File: src/rtl/pin_ctrl_pkg.sv
// pin_ctrl_pkg: register map shared by pin_ctrl and its clients
package pin_ctrl_pkg;
  localparam logic [1:0] ADDR_DIR = 2'd0;
  localparam logic [1:0] ADDR_OUT = 2'd1;
  localparam logic [1:0] ADDR_IN = 2'd2;
  localparam logic [1:0] ADDR_EDGE = 2'd3;
endpackage

File: src/rtl/pin_filter.sv
// pin_filter: two-flop synchroniser and stability filter for one pin, with a toggle pulse
module pin_filter #(
  parameter int FILTER_BITS = 3
) (
  input  logic clk,
  input  logic rst,
  input  logic din,
  output logic filt,
  output logic toggle
);
  localparam logic [FILTER_BITS-1:0] LAST = FILTER_BITS'(2 ** FILTER_BITS - 2);
  logic s1, s2;
  logic [FILTER_BITS-1:0] cnt;
  always_comb toggle = (s2 != filt) && (cnt == LAST);
  always_ff @(posedge clk) begin
    if (rst) begin
      s1 <= 1'b0;
      s2 <= 1'b0;
      filt <= 1'b0;
      cnt <= '0;
    end else begin
      s1 <= din;
      s2 <= s1;
      filt <= toggle ? s2 : filt;
      cnt <= (s2 != filt && !toggle) ? cnt + 1'b1 : '0;
    end
  end
endmodule

File: src/rtl/pin_ctrl.sv
// pin_ctrl: pin direction/output registers, filtered inputs and sticky edge flags behind a request port
module pin_ctrl
  import pin_ctrl_pkg::*;
#(
  parameter int IO_PINS = 16,
  parameter int FILTER_BITS = 3
) (
  input  logic               clk,
  input  logic               rst,
  input  logic [IO_PINS-1:0] pin_data_in,
  output logic [IO_PINS-1:0] pin_dir,
  output logic [IO_PINS-1:0] pin_data_out,
  input  logic               req_valid,
  output logic               req_ready,
  input  logic               req_we,
  input  logic [1:0]         req_addr,
  input  logic [IO_PINS-1:0] req_wdata,
  output logic               resp_valid,
  output logic [IO_PINS-1:0] resp_rdata,
  output logic               irq
);
  logic [IO_PINS-1:0] filt, toggle, edge_q, rd_val, clr;
  logic accept;
  genvar i;
  for (i = 0; i < IO_PINS; i++) begin : g_pin
    pin_filter #(.FILTER_BITS(FILTER_BITS)) u_filter (
      .clk(clk),
      .rst(rst),
      .din(pin_data_in[i]),
      .filt(filt[i]),
      .toggle(toggle[i])
    );
  end
  always_comb begin
    req_ready = ~rst;
    accept = req_valid & ~rst;
    irq = |edge_q;
    rd_val = req_addr == ADDR_DIR ? pin_dir :
             req_addr == ADDR_OUT ? pin_data_out :
             req_addr == ADDR_IN  ? filt : edge_q;
    clr = !accept || req_addr != ADDR_EDGE ? '0 : req_we ? req_wdata : edge_q;
  end
  always_ff @(posedge clk) begin
    if (rst) begin
      pin_dir <= '0;
      pin_data_out <= '0;
      edge_q <= '0;
      resp_valid <= 1'b0;
      resp_rdata <= '0;
    end else begin
      pin_dir <= accept && req_we && req_addr == ADDR_DIR ? req_wdata : pin_dir;
      pin_data_out <= accept && req_we && req_addr == ADDR_OUT ? req_wdata : pin_data_out;
      edge_q <= (edge_q & ~clr) | toggle;
      resp_valid <= accept;
      resp_rdata <= accept && !req_we ? rd_val : '0;
    end
  end
endmodule

File: config.mk
export PLATFORM = asap7
export DESIGN_NAME = pin_ctrl
export DESIGN_NICKNAME = d
export VERILOG_FILES = /design/src/rtl/pin_ctrl_pkg.sv /design/src/rtl/pin_filter.sv /design/src/rtl/pin_ctrl.sv
export SDC_FILE = /design/constraint.sdc
export NUM_CORES = 1
export LEC_CHECK = 0
export ABC_AREA = 1
export BUFFER_PORTS_ARGS = -buffer_cell BUFx2_ASAP7_75t_R
export CORE_UTILIZATION = 64
export CORNER = BC
export CTS_CLUSTER_DIAMETER = 10
export DETAILED_ROUTE_END_ITERATION = 8
export GPL_ROUTABILITY_DRIVEN = 0
export GPL_TIMING_DRIVEN = 0
export PLACE_DENSITY = 0.89
export RECOVER_POWER = 25
export SYNTH_ARGS = -nofsm -noshare
export SYNTH_HDL_FRONTEND = slang
export SYNTH_SLANG_ARGS = --single-unit
File: constraint.sdc
# times in ps, capacitances in fF
create_clock -name clk -period 207 [get_ports clk]
set_clock_uncertainty 20 [all_clocks]
set_input_delay 10.35 -clock clk [delete_from_list [all_inputs] [get_ports clk]]
set_output_delay 10.35 -clock clk [all_outputs]
set_load 1 [all_outputs]
==> key figures, run 1 <==
Setup path
  – Max stage delay cell, worst path: BUFx2
  – Critical Path RT: about 240 ps
  – Most frequent CP cell: BUFx2
  – Data arrival, critical path: 242 ps
  – Critical-path cell list: BUFx2 > BUFx2 > BUFx2 > BUFx2 > BUFx2 > BUFx2 > INVx2 > NAND3x2 > BUFx2 > NOR2x2 > BUFx12f > NAND2x2 > BUFx2 > AOI21x1 > BUFx2
  – Largest stage delay, worst path: approximately 26 ps
  – Element type at the critical path start: input port
  – Crit path max fanout: 10
  – Critical Path End Type: register
  – Kind of critical path: in -> reg

Global routing
  – Largest net degree at the start of global routing: 17
  – First-pass GRT wire length: ~3700 um
  – Grt total ovfl: 0
  – M2 usage: between 20% and 30%
  – M3 global-route usage: between 20% and 30%
  – M4 GRT Util: under 10%
  – GRT Util Overall: about 13%
  – Busiest metal layer after global routing: M3
  – Vias in the first global route: a little under 8000

Pwr
  – PnR Total Power: between 2 and 3 mW
  – Power Density: about 18000 nW/um2
  – Leak Pwr: 90.5 nW
  – Reg power frac: 47.2%
  – Switching part of the total power: a little under a quarter
  – Net switching power: around 600 uW
  – Internal: between 1.5 and 2 mW
  – Logic gate share of total power: between 10% and 20%
  – Clk network pwr share: approximately two fifths
  – Maximum vdd drop: about 0.0077 V

Detailed routing
  – Final ANT Viol Nets: 0
  – Wire length on M3: around 1300 um
  – DR WL M4: 288 um
  – DRC viols: 0
  – Avg WL per Cell: about 2 um
  – DR vias/cell: about 6.5
  – Routed WL: roughly 2500 um
  – DRT iter0 DRCs: ~160
  – Vias after detailed routing: between 8000 and 9000
  – Drt pass-1 iters: 4
  – M2 wire length: 823 um

Die
  – Die Area: roughly 230 um2
  – Initial core utilization: 65.0%
  – Core area: about 170 um2
  – Row Count: 48
  – Die width: between 15 and 20 um
  – Top Ports: 89
  – Die Ht: 15.1 um

Synthesis
  – Sequential fraction of the synthesis area: a little over two fifths
  – Yosys reg bits: 161
  – Synth Instances: 832
  – Synth top area share: roughly 43%
  – Synthesized area: ~110 um2
  – Net Count, Synth: 870
  – Ys Warns: 1
  – Primary FF master, synth: DFFHQNx1
  – Async SR Flop Fraction: 0%
  – Syn_area_per_cell: 0.132 um2
  – Synth area leaders: DFFHQNx1 43%, AOI21x1 8.1%, NOR2x1 8.0%
  – Post-synth top area cell: DFFHQNx1
  – Yosys cell types: 27

STA
  – Max_slew headroom: between 80% and 90%
  – Final WS setup: -1.60 ps
  – FMAX: around 4800 MHz
  – TNS Setup: -3.78 ps
  – Slew at the pin with the worst max-slew slack: 56.1 ps
  – Hold Fails Final Rpt: 0
  – Slew Viols, Final: 0
  – Setup-failing EPs final: 3
  – Minimum clock period: between 200 and 250 ps
  – Worst hold slack: roughly 5.7 ps
  – Final period util: 101%

CTS
  – Root buffer cell: BUFx4
  – Maximum clock path buffer count: 2
  – CTS Buf Count: 17
  – CTS tree: done
  – CTS Sinks: about 160
  – H-tree levels: 4
  – Clock slew at reported path FFs: around 12 ps
  – Resized cells post-CTS: 0
  – Clock latency on the worst-skew pair: a little over 60 ps

Finish
  – Fraction of layout cells with a size suffix above 1: between 40% and 50%
  – Area growth, synth to finish: 29.0%
  – Non-filler instance count after layout: ~1300
  – Design Area, Final: around 140 um2
  – Antenna cells: 0
  – Nets: roughly 1200

Hold path
  – Worst hold path class: in -> reg

Run status
  – Failing checks: negative setup slack
  – Status: finished, violations left

Place
  – I/O Buffers: between 80 and 90
  – Placed cells: 1014
  – Placed cell area: 119 um2
  – Final HPWL DP: roughly 1500 um

Job
  – Max cap viols: 0
power by group through the flow:
stage,registers (mW),logic [mW],clock network [mW]
after floorplan,1.24,0.149,0
after global placement,1.24,0.196,0
after detailed placement,1.24,0.197,0
after CTS,1.21,0.270,1.06
after global routing,1.21,0.300,1.10
final,1.21,0.291,1.06
repair_timing:
action                                  4_1_cts  5_1_grt
setup buffers                                 0        5
hold buffers                                210       27
endpoints found under the setup margin        0       10
hold endpoints to repair                    117        9
kinds of logic after synthesis:
group | after synthesis | share of synthesized area, %
AND/OR/NAND/NOR | 288 | 24.6
AO/OA/AOI/OAI | 182 | 18.6
flip-flops | 161 | 42.8
buffers and inverters | 158 | 7.76
XOR/XNOR | 43 | 6.29
layout by cell type, fill, tap and decap left out, types with 16 or more instances in the layout:
cell type,n
BUFx10,16
XNOR2x2,16
INVx1,120
AND2x2,25
DFFHQNx1,161
NAND2x1,69
XOR2x2,27
NOR2x1,100
AND3x1,52
AO21x1,26
AOI21x1,76
BUFx2,350
OAI21x1,72
stage by stage:
| step | setup WS [ps] | util [%] |
|---|---|---|
| floorplan | 57.4 | - |
| global placement | 32.8 | 70.4 |
| detailed placement | 32.4 | 70.4 |
| CTS | 6.21 | 82.5 |
| global route | -1.96 | 83.9 |
| finish | -1.60 | 83.9 |
critical path, delay by kind of cell:
family	cells	cell delay [ps]
AND/OR/NAND/NOR	3	43
buffers and inverters	11	170
AO/OA/AOI/OAI	1	7
synthesized netlist by cell type (3+ instances only):
cell type  instances
AND3x1            52
AO21x1            26
NOR3x1             7
XNOR2x2           16
BUFx6f             3
NOR2x1           100
DFFHQNx1         161
NOR2x2             4
AND4x1             4
INVx1            120
BUFx3              6
XOR2x2            27
INVx2              3
AOI21x1           76
BUFx2             22
NAND2x2           12
AND2x2            25
OA21x2             8
OR2x2             13
NAND2x1           69
OAI21x1           72
final timing paths:
check / end / slack (ps) / startpoint / depth (start not counted)
max: pin_data_out[10]$_SDFFE_PP0P_ / -2 / rst / 15
min: pin_dir[15]$_SDFFE_PP0P_ / 6 / req_we / 7
max reg2reg: g_pin[2].u_filter.cnt[2]$_SDFF_PP0_ / 59 / g_pin[2].u_filter.cnt[0]$_SDFF_PP0_ / 5
min reg2reg: g_pin[5].u_filter.s2$_SDFF_PP0_ / 11 / g_pin[5].u_filter.s1$_SDFF_PP0_ / 1
cell type report:
type	instances	area (um2)
fillers	595	27.2
clock inverters	2	0.175
well taps	96	2.80
clock buffers	28	4.83
multi-input cells	513	54.2
repair buffers	328	24.0
plain buffers	32	2.81
inverters	126	5.69
flip-flops and latches	161	46.9
metal layers:
layer	vias up	share of wire [%]
M1	3291	-
M2	4371	33
M3	616	52
M4	111	11
M5	2	3.8
M6	2	0
M7	-	0.040
registers in the layout (all words and copies together) (netlist names):
| name | flops |
|---|---|
| edge_q | 16 |
| g_pin.u_filter.cnt | 48 |
| g_pin.u_filter.filt | 16 |
| g_pin.u_filter.s1 | 16 |
| g_pin.u_filter.s2 | 16 |
| pin_data_out | 16 |
| pin_dir | 16 |
| resp_rdata | 16 |
| resp_valid | 1 |
Note: power is estimated with default switching activity, not from simulation.
==> run 2, diff against run 1 <==
--- a/config.mk
+++ b/config.mk
@@ -7,14 +7,15 @@
 export LEC_CHECK = 0
 export ABC_AREA = 1
 export BUFFER_PORTS_ARGS = -buffer_cell BUFx2_ASAP7_75t_R
-export CORE_UTILIZATION = 64
+export CORE_UTILIZATION = 36
 export CORNER = BC
 export CTS_CLUSTER_DIAMETER = 10
 export DETAILED_ROUTE_END_ITERATION = 8
 export GPL_ROUTABILITY_DRIVEN = 0
 export GPL_TIMING_DRIVEN = 0
-export PLACE_DENSITY = 0.89
+export PLACE_DENSITY = 0.57
 export RECOVER_POWER = 25
+export SKIP_LAST_GASP = 1
 export SYNTH_ARGS = -nofsm -noshare
 export SYNTH_HDL_FRONTEND = slang
 export SYNTH_SLANG_ARGS = --single-unit
==> run 2 against run 1 <==
Compared with the run above:
- the run now ends clean
- register-to-register slack barely moved
- utilization decreased by 36 points
- non-clock buffer count increased by 11
- largest power group unchanged
- die area grew 66%
- combinational power down 2%
- critical path depth down 1
- sequential cell count unchanged
- highest routed layer is now M5
- final cell count up 3.5%
- global-route usage fell by 5.7 points
- sequential power about the same
==> key figures, run 2 (synthesis gave the netlist of run 1 again) <==
Run status
  – Status: complete, no violations

STA
  – Max_slew headroom: 82.5% (about the same)
  – RSZ-0062 raised after global routing: yes
  – Final period util: 98.2% (-2.5 points)
  – Setup-failing EPs final: 0 (-3)
  – Hold Fails Final Rpt: 0 (unchanged)
  – Slew at the pin with the worst max-slew slack: 55.9 ps (-0.263 ps)
  – Slew Viols, Final: 0 (unchanged)
  – Minimum clock period: 203 ps (-5.23 ps)
  – Final WS setup: 3.63 ps (+5.23 ps)
  – TNS Setup: 0 ps (+3.78 ps)
  – FMAX: 4920 MHz (+2.6%)

Die
  – Die Area: 378 um2 (+66%)
  – Die Ht: 19.5 um (+29%)
  – Top Ports: 89 (unchanged)
  – Initial core utilization: 36.5% (-29 points)
  – Core area: 300 um2 (+78%)
  – Die width: 19.5 um (+29%)
  – Row Count: 64 (+33%)

Detailed routing
  – DR vias/cell: 5.78 (-11%)
  – Drt pass-1 iters: 4 (unchanged)
  – DRC viols: 0 (unchanged)
  – Vias after detailed routing: 7688 (-8.4%)
  – Routed WL: 2200 um (-13%)
  – Avg WL per Cell: 1.65 um (-16%)
  – DRT iter0 DRCs: 102 (-38%)
  – Final ANT Viol Nets: 0 (unchanged)

Global routing
  – Largest net degree at the start of global routing: 17 (unchanged)
  – First-pass GRT wire length: 3470 um (-7.0%)
  – Grt total ovfl: 0 (unchanged)
  – Vias in the first global route: 7210 (-8.8%)
  – GRT Util Overall: 7.22% (-5.7 points)

Finish
  – Fraction of layout cells with a size suffix above 1: 42.7% (+0.54 points)
  – Non-filler instance count after layout: 1331 (+3.5%)
  – Nets: 1228 (+0.90%)
  – Fill count: 1531 (+160%)
  – Final core occ: 47.9% (-36 points)
  – Highest-count cells in the layout ignoring fill and taps: 357 x BUFx2, 161 x DFFHQNx1, 121 x INVx1
  – Max reg flops: 48 (unchanged)
  – Top reg by flops: g_pin.u_filter.cnt
  – FF+latch area: 46.9 um2 (unchanged)
  – Area growth, synth to finish: 31.3%
  – Commonest non-fill, non-tap cell in the layout: BUFx2
  – Antenna cells: 0 (unchanged)
  – Footprint of the multi-input gates: 54.2 um2 (unchanged)

Setup path
  – Critical Path RT: 239 ps (-2 ps)
  – Kind of critical path: in -> reg
  – Reg2Reg Depth: 5 (unchanged)
  – Crit path max fanout: 10 (unchanged)
  – Data arrival, critical path: 235 ps (-7 ps)
  – Worst R2R Setup Slack: 58 ps (about the same)
  – FF-to-FF End: g_pin[2].u_filter.cnt[2]$_SDFF_PP0_
  – Worst R2R Start: g_pin[2].u_filter.cnt[0]$_SDFF_PP0_
  – Critical Path End Type: register
  – Element type at the critical path start: input port

CTS
  – Maximum clock path buffer count: 2 (unchanged)
  – Root buffer cell: BUFx4
  – CTS Buf Count: 17 (unchanged)
  – H-tree levels: 4 (unchanged)
  – Clock latency on the worst-skew pair: 63 ps (+2 ps)
  – CTS tree: done
  – CTS Sinks: 161 (unchanged)
  – Clock slew at reported path FFs: 13 ps (about the same)

Hold path
  – Worst hold path class: in -> reg
  – Hold Path Depth: 8 (+1)
  – Worst Min Path Start: req_wdata[15]
  – WHS Endpoint: edge_q[15]$_SDFF_PP0_

Job
  – Max cap viols: 0 (unchanged)

Pwr
  – Maximum vdd drop: 0.00604 V (-22%)
  – Power Density: 18700 nW/um2 (+3.2%)
  – Leak Pwr: 92.4 nW (+2.0%)

Place
  – Final HPWL DP: 1600 um (+10%)
  – I/O Buffers: 86 (unchanged)
  – Placed cells: 1046 (+3.2%)
  – Dpl ws: 30.0 ps (-2.38 ps)
## run 2: how the worst max path moves through the flow
| stage | from | to | slack [ps] | cells past startpoint |
|---|---|---|---|---|
| floorplan | req_addr[0] | pin_data_out[10]$_SDFFE_PP0P_ | 57 | 8 |
| global placement | rst | pin_dir[11]$_SDFFE_PP0P_ | 30 | 7 |
| detailed placement | rst | pin_dir[11]$_SDFFE_PP0P_ | 30 | 7 |
| CTS | edge_q[3]$_SDFF_PP0_ | irq | 2 | 4 |
| global route | edge_q[12]$_SDFF_PP0_ | irq | -1 | 4 |
| finish | rst | pin_dir[6]$_SDFFE_PP0P_ | 4 | 14 |
## run 2: power by group
group          internal (mW)  total, mW  switching (mW)  leakage, nW
registers               1.19       1.21          0.0126         26.4
clock network          0.687       1.20           0.512         5.43
logic                  0.138      0.284           0.146         60.5
## run 2: cell type report
type | count | area share (%)
sequential | 161 | 32.6
inverter | 126 | 3.94
clock buffer | 21 | 3.27
buffer | 32 | 1.94
timing repair buffer | 339 | 17.2
tap | 128 | 2.59
multi-input combinational | 513 | 37.7
clock inverter | 11 | 0.749
## run 2: worst max-delay path, cell delays in order
cell,delay (ps)
BUFx2,11
BUFx2,13
BUFx2,12
BUFx2,12
BUFx2,12
BUFx2,15
INVx1,24
NAND3x2,8
BUFx2,25
NOR2x2,22
BUFx3,30
NAND2x1,11
AOI21x1,9
BUFx2,15
## run 2: timing repair
action,CTS,global route
endpoints found under the setup margin,0,5
resized for setup,0,0
setup buffers,0,6
hold buffers,217,30
hold endpoints to repair,121,10
## run 2: routing by layer
layer / global-route usage, % / up-vias / wire (um)
M7: 0 / - / 0
M6: 0 / 0 / 0
M5: 2.17 / 0 / 61
M4: 1.99 / 56 / 111
M3: 14.2 / 250 / 1060
M2: 16.7 / 4067 / 962
M1: - / 3315 / -
## run 2: metrics by stage
stage | total power, mW | hold slack, ps | area, um2
finish | 2.69 | 3.98 | 144
global route | 2.75 | 2.32 | 144
CTS | 2.70 | -28.9 | 141
detailed placement | 1.44 | 4.24 | 120
global placement | 1.44 | 4.13 | 120
floorplan | 1.39 | -10.0 | 110
==> run 3, diff against run 2 <==
--- a/config.mk
+++ b/config.mk
@@ -5,7 +5,6 @@
 export SDC_FILE = /design/constraint.sdc
 export NUM_CORES = 1
 export LEC_CHECK = 0
-export ABC_AREA = 1
 export BUFFER_PORTS_ARGS = -buffer_cell BUFx2_ASAP7_75t_R
 export CORE_UTILIZATION = 36
 export CORNER = BC
@@ -18,4 +17,6 @@
 export SKIP_LAST_GASP = 1
 export SYNTH_ARGS = -nofsm -noshare
 export SYNTH_HDL_FRONTEND = slang
+export SYNTH_HIERARCHICAL = 1
+export SYNTH_MINIMUM_KEEP_SIZE = 0
 export SYNTH_SLANG_ARGS = --single-unit
==> run 3 against run 2 <==
Compared with the run above:
- the run now ends with negative setup slack unresolved
- combinational power shrank 12%
- final cell count decreased by 4.7%
- cell area fell by 5.4%
- largest power group is now clock
==> key figures, run 3 <==
Run status
  – Status: finished, violations left
  – Failing checks: negative setup slack

Synthesis
  – Syn_area_per_cell: 0.130 um2 (-1.6%)
  – Synth area leaders: DFFHQNx1 46%, OA211x2 9.0%, INVx1 6.2%
  – Leading post-synthesis cells by instance count: 161 x DFFHQNx1, 147 x INVx1, 79 x OA211x2
  – Synth Instances: 793 (-4.7%)
  – Most common cell in the synthesized netlist: DFFHQNx1
  – Primary FF master, synth: DFFHQNx1
  – Net Count, Synth: 831 (-4.5%)
  – Yosys cell types: 28 (+3.7%)
  – Sequential fraction of the synthesis area: 45.6% (+2.8 points)
  – Post-synth top area cell: DFFHQNx1
  – Async SR Flop Fraction: 0% (unchanged)
  – Synth top area share: 45.6% (+2.8 points)
  – Ys Warns: 48 (+47)
  – Yosys reg bits: 161 (unchanged)
  – Synthesized area: 103 um2 (-6.2%)

Detailed routing
  – Final ANT Viol Nets: 0 (unchanged)
  – DRC viols: 0 (unchanged)
  – Routed WL: 2350 um (+6.7%)
  – Vias after detailed routing: 7889 (+2.6%)
  – DRT iter0 DRCs: 150 (+47%)
  – Avg WL per Cell: 1.85 um (+12%)
  – Drt pass-1 iters: 4 (unchanged)
  – DR vias/cell: 6.22 (+7.7%)

Finish
  – Fraction of layout cells with a size suffix above 1: 50.9% (+8.1 points)
  – Max reg flops: 48 (unchanged)
  – Highest-count cells in the layout ignoring fill and taps: 328 x BUFx2, 161 x DFFHQNx1, 147 x INVx1
  – Top reg by flops: g_pin.u_filter/cnt
  – Fill count: 1452 (-5.2%)
  – Area growth, synth to finish: 32.3%
  – Design Area, Final: 136 um2 (-5.4%)
  – Antenna cells: 0 (unchanged)
  – Nets: 1169 (-4.8%)
  – Commonest non-fill, non-tap cell in the layout: BUFx2

Pwr
  – Leak Pwr: 86.8 nW (-6.0%)
  – Power Density: 20000 nW/um2 (+7.1%)
  – Maximum vdd drop: 0.00664 V (+9.9%)

STA
  – Minimum clock period: 220 ps (+16.7 ps)
  – Final period util: 106% (+8.1 points)
  – RSZ-0062 raised after global routing: yes
  – Worst hold slack: 2.28 ps (-1.70 ps)
  – Max_slew headroom: 29.1% (-53 points)
  – Hold Fails Final Rpt: 0 (unchanged)
  – Setup-failing EPs final: 1 (+1)
  – FMAX: 4540 MHz (-7.6%)
  – Final WS setup: -13.1 ps (-16.7 ps)
  – Slew at the pin with the worst max-slew slack: 227 ps (+171 ps)
  – Slew Viols, Final: 0 (unchanged)

Setup path
  – Max stage delay cell, worst path: DFFHQNx1
  – Critical Path RT: 177 ps (-62 ps)
  – Critical Path End Type: primary output
  – Kind of critical path: reg -> out
  – Largest stage delay, worst path: 42 ps (+13 ps)
  – Critical-path cell list: AND4x1 > AND5x1 > NAND2x1 > BUFx3
  – Element type at the critical path start: register
  – Data arrival, critical path: 190 ps (-45 ps)
  – Crit path max fanout: 2 (-8)

Global routing
  – Largest net degree at the start of global routing: 34 (+17)
  – Grt total ovfl: 0 (unchanged)
  – Vias in the first global route: 7319 (+1.5%)
  – GRT Util Overall: 8.02% (+0.80 points)
  – First-pass GRT wire length: 3640 um (+4.8%)

Die
  – Top Ports: 89 (unchanged)
  – Die Area: 357 um2 (-5.6%)
  – Core area: 282 um2 (-6.1%)
  – Die width: 18.9 um (-2.8%)
  – Initial core utilization: 36.5% (about the same)
  – Die Ht: 18.9 um (-2.8%)
  – Row Count: 62 (-3.1%)

Job
  – Max cap viols: 0 (unchanged)

CTS
  – CTS tree: done
  – Maximum clock path buffer count: 2 (unchanged)
  – Clock latency on the worst-skew pair: 67 ps (+4 ps)
  – CTS Sinks: 161 (unchanged)
  – Root buffer cell: BUFx4
  – Clock slew at reported path FFs: 13 ps (about the same)
  – CTS Buf Count: 17 (unchanged)
  – H-tree levels: 4 (unchanged)

Hold path
  – Worst hold path class: in -> reg

Place
  – Dpl ws: -99.7 ps (-130 ps)
  – I/O Buffers: 87 (+1.2%)
  – Final HPWL DP: 1550 um (-3.4%)
  – Placed cell area: 113 um2 (-5.7%)
run 3: kinds of logic (layout without fill, tap and decap cells):
kind of cell              Yosys count  in the layout  synth area share (%)
AOI/OAI and AO/OA                 160            160                  18.0
xor gates and xnor gates           16             16                  2.72
buffers and inverters             204            555                  10.4
DFF                               161            161                  45.6
and+or+nand+nor                   252            252                  23.3
run 3: final timing paths:
| path | depth (start not counted) | endpoint | slack [ps] | startpoint |
|---|---|---|---|---|
| setup / recovery | 4 | irq | -13 | edge_q[14]$_SDFF_PP0_ |
| hold / removal | 7 | pin_dir[7]$_SDFFE_PP0P_ | 2 | req_wdata[7] |
| setup reg to reg | 5 | edge_q[0]$_SDFF_PP0_ | 47 | g_pin[0].u_filter/s2$_SDFF_PP0_ |
| hold reg to reg | 1 | g_pin[14].u_filter/s2$_SDFF_PP0_ | 10 | g_pin[14].u_filter/s1$_SDFF_PP0_ |
run 3: where the power goes:
group / leakage, nW / internal (mW) / switching [mW]
clock: 5.78 / 0.749 / 0.513
combinational: 54.6 / 0.136 / 0.114
sequential: 26.4 / 1.20 / 0.0160
total: 86.8 / 2.08 / 0.644
run 3: what timing repair did:
item                                    4_1_cts  5_1_grt
gates cloned                                  0        0
resized for setup                             5        0
endpoints found under the setup margin       61        1
hold endpoints to repair                    130        8
hold buffers                                210       16
pin swaps                                     4        4
setup buffers                                 6        0
run 3: area by class of cell:
class	count	area (um2)	area share, %
well taps	124	3.62	2.65
clock buffers	22	5.15	3.78
flip-flops and latches	161	46.9	34.5
repair buffers	319	23.4	17.2
clock inverters	10	1.37	1.01
plain buffers	23	1.97	1.45
inverters	181	8.66	6.36
multi-input cells	428	45.1	33.1
run 3: per-layer routing:
layer / GRT usage [%] / wire length (um) / vias up
M7: 0 / 0 / -
M6: 0 / 0 / 0
M5: 1.54 / 47 / 0
M4: 2.39 / 172 / 51
M3: 15.8 / 1120 / 380
M2: 19.3 / 1000 / 4202
M1: - / - / 3256
run 3: through the flow:
stage | setup TNS (ps) | util, % | instances | total power [mW]
finish | -13.1 | 48.3 | 1268 | 2.72
global route | -17.7 | 48.3 | 1268 | 2.78
CTS | -12.1 | 48.0 | 1252 | 2.73
detailed placement | -6341 | 40.0 | 1004 | 1.42
global placement | -6244 | 40.0 | 1004 | 1.42
floorplan | 0 | - | 793 | 1.36
run 3: critical path: cells and delay by family (launching register included):
| kind | cells | cell delay, ps |
|---|---|---|
| and+or+nand+nor | 3 | 66 |
| DFF | 1 | 42 |
| buffers and inverters | 1 | 14 |
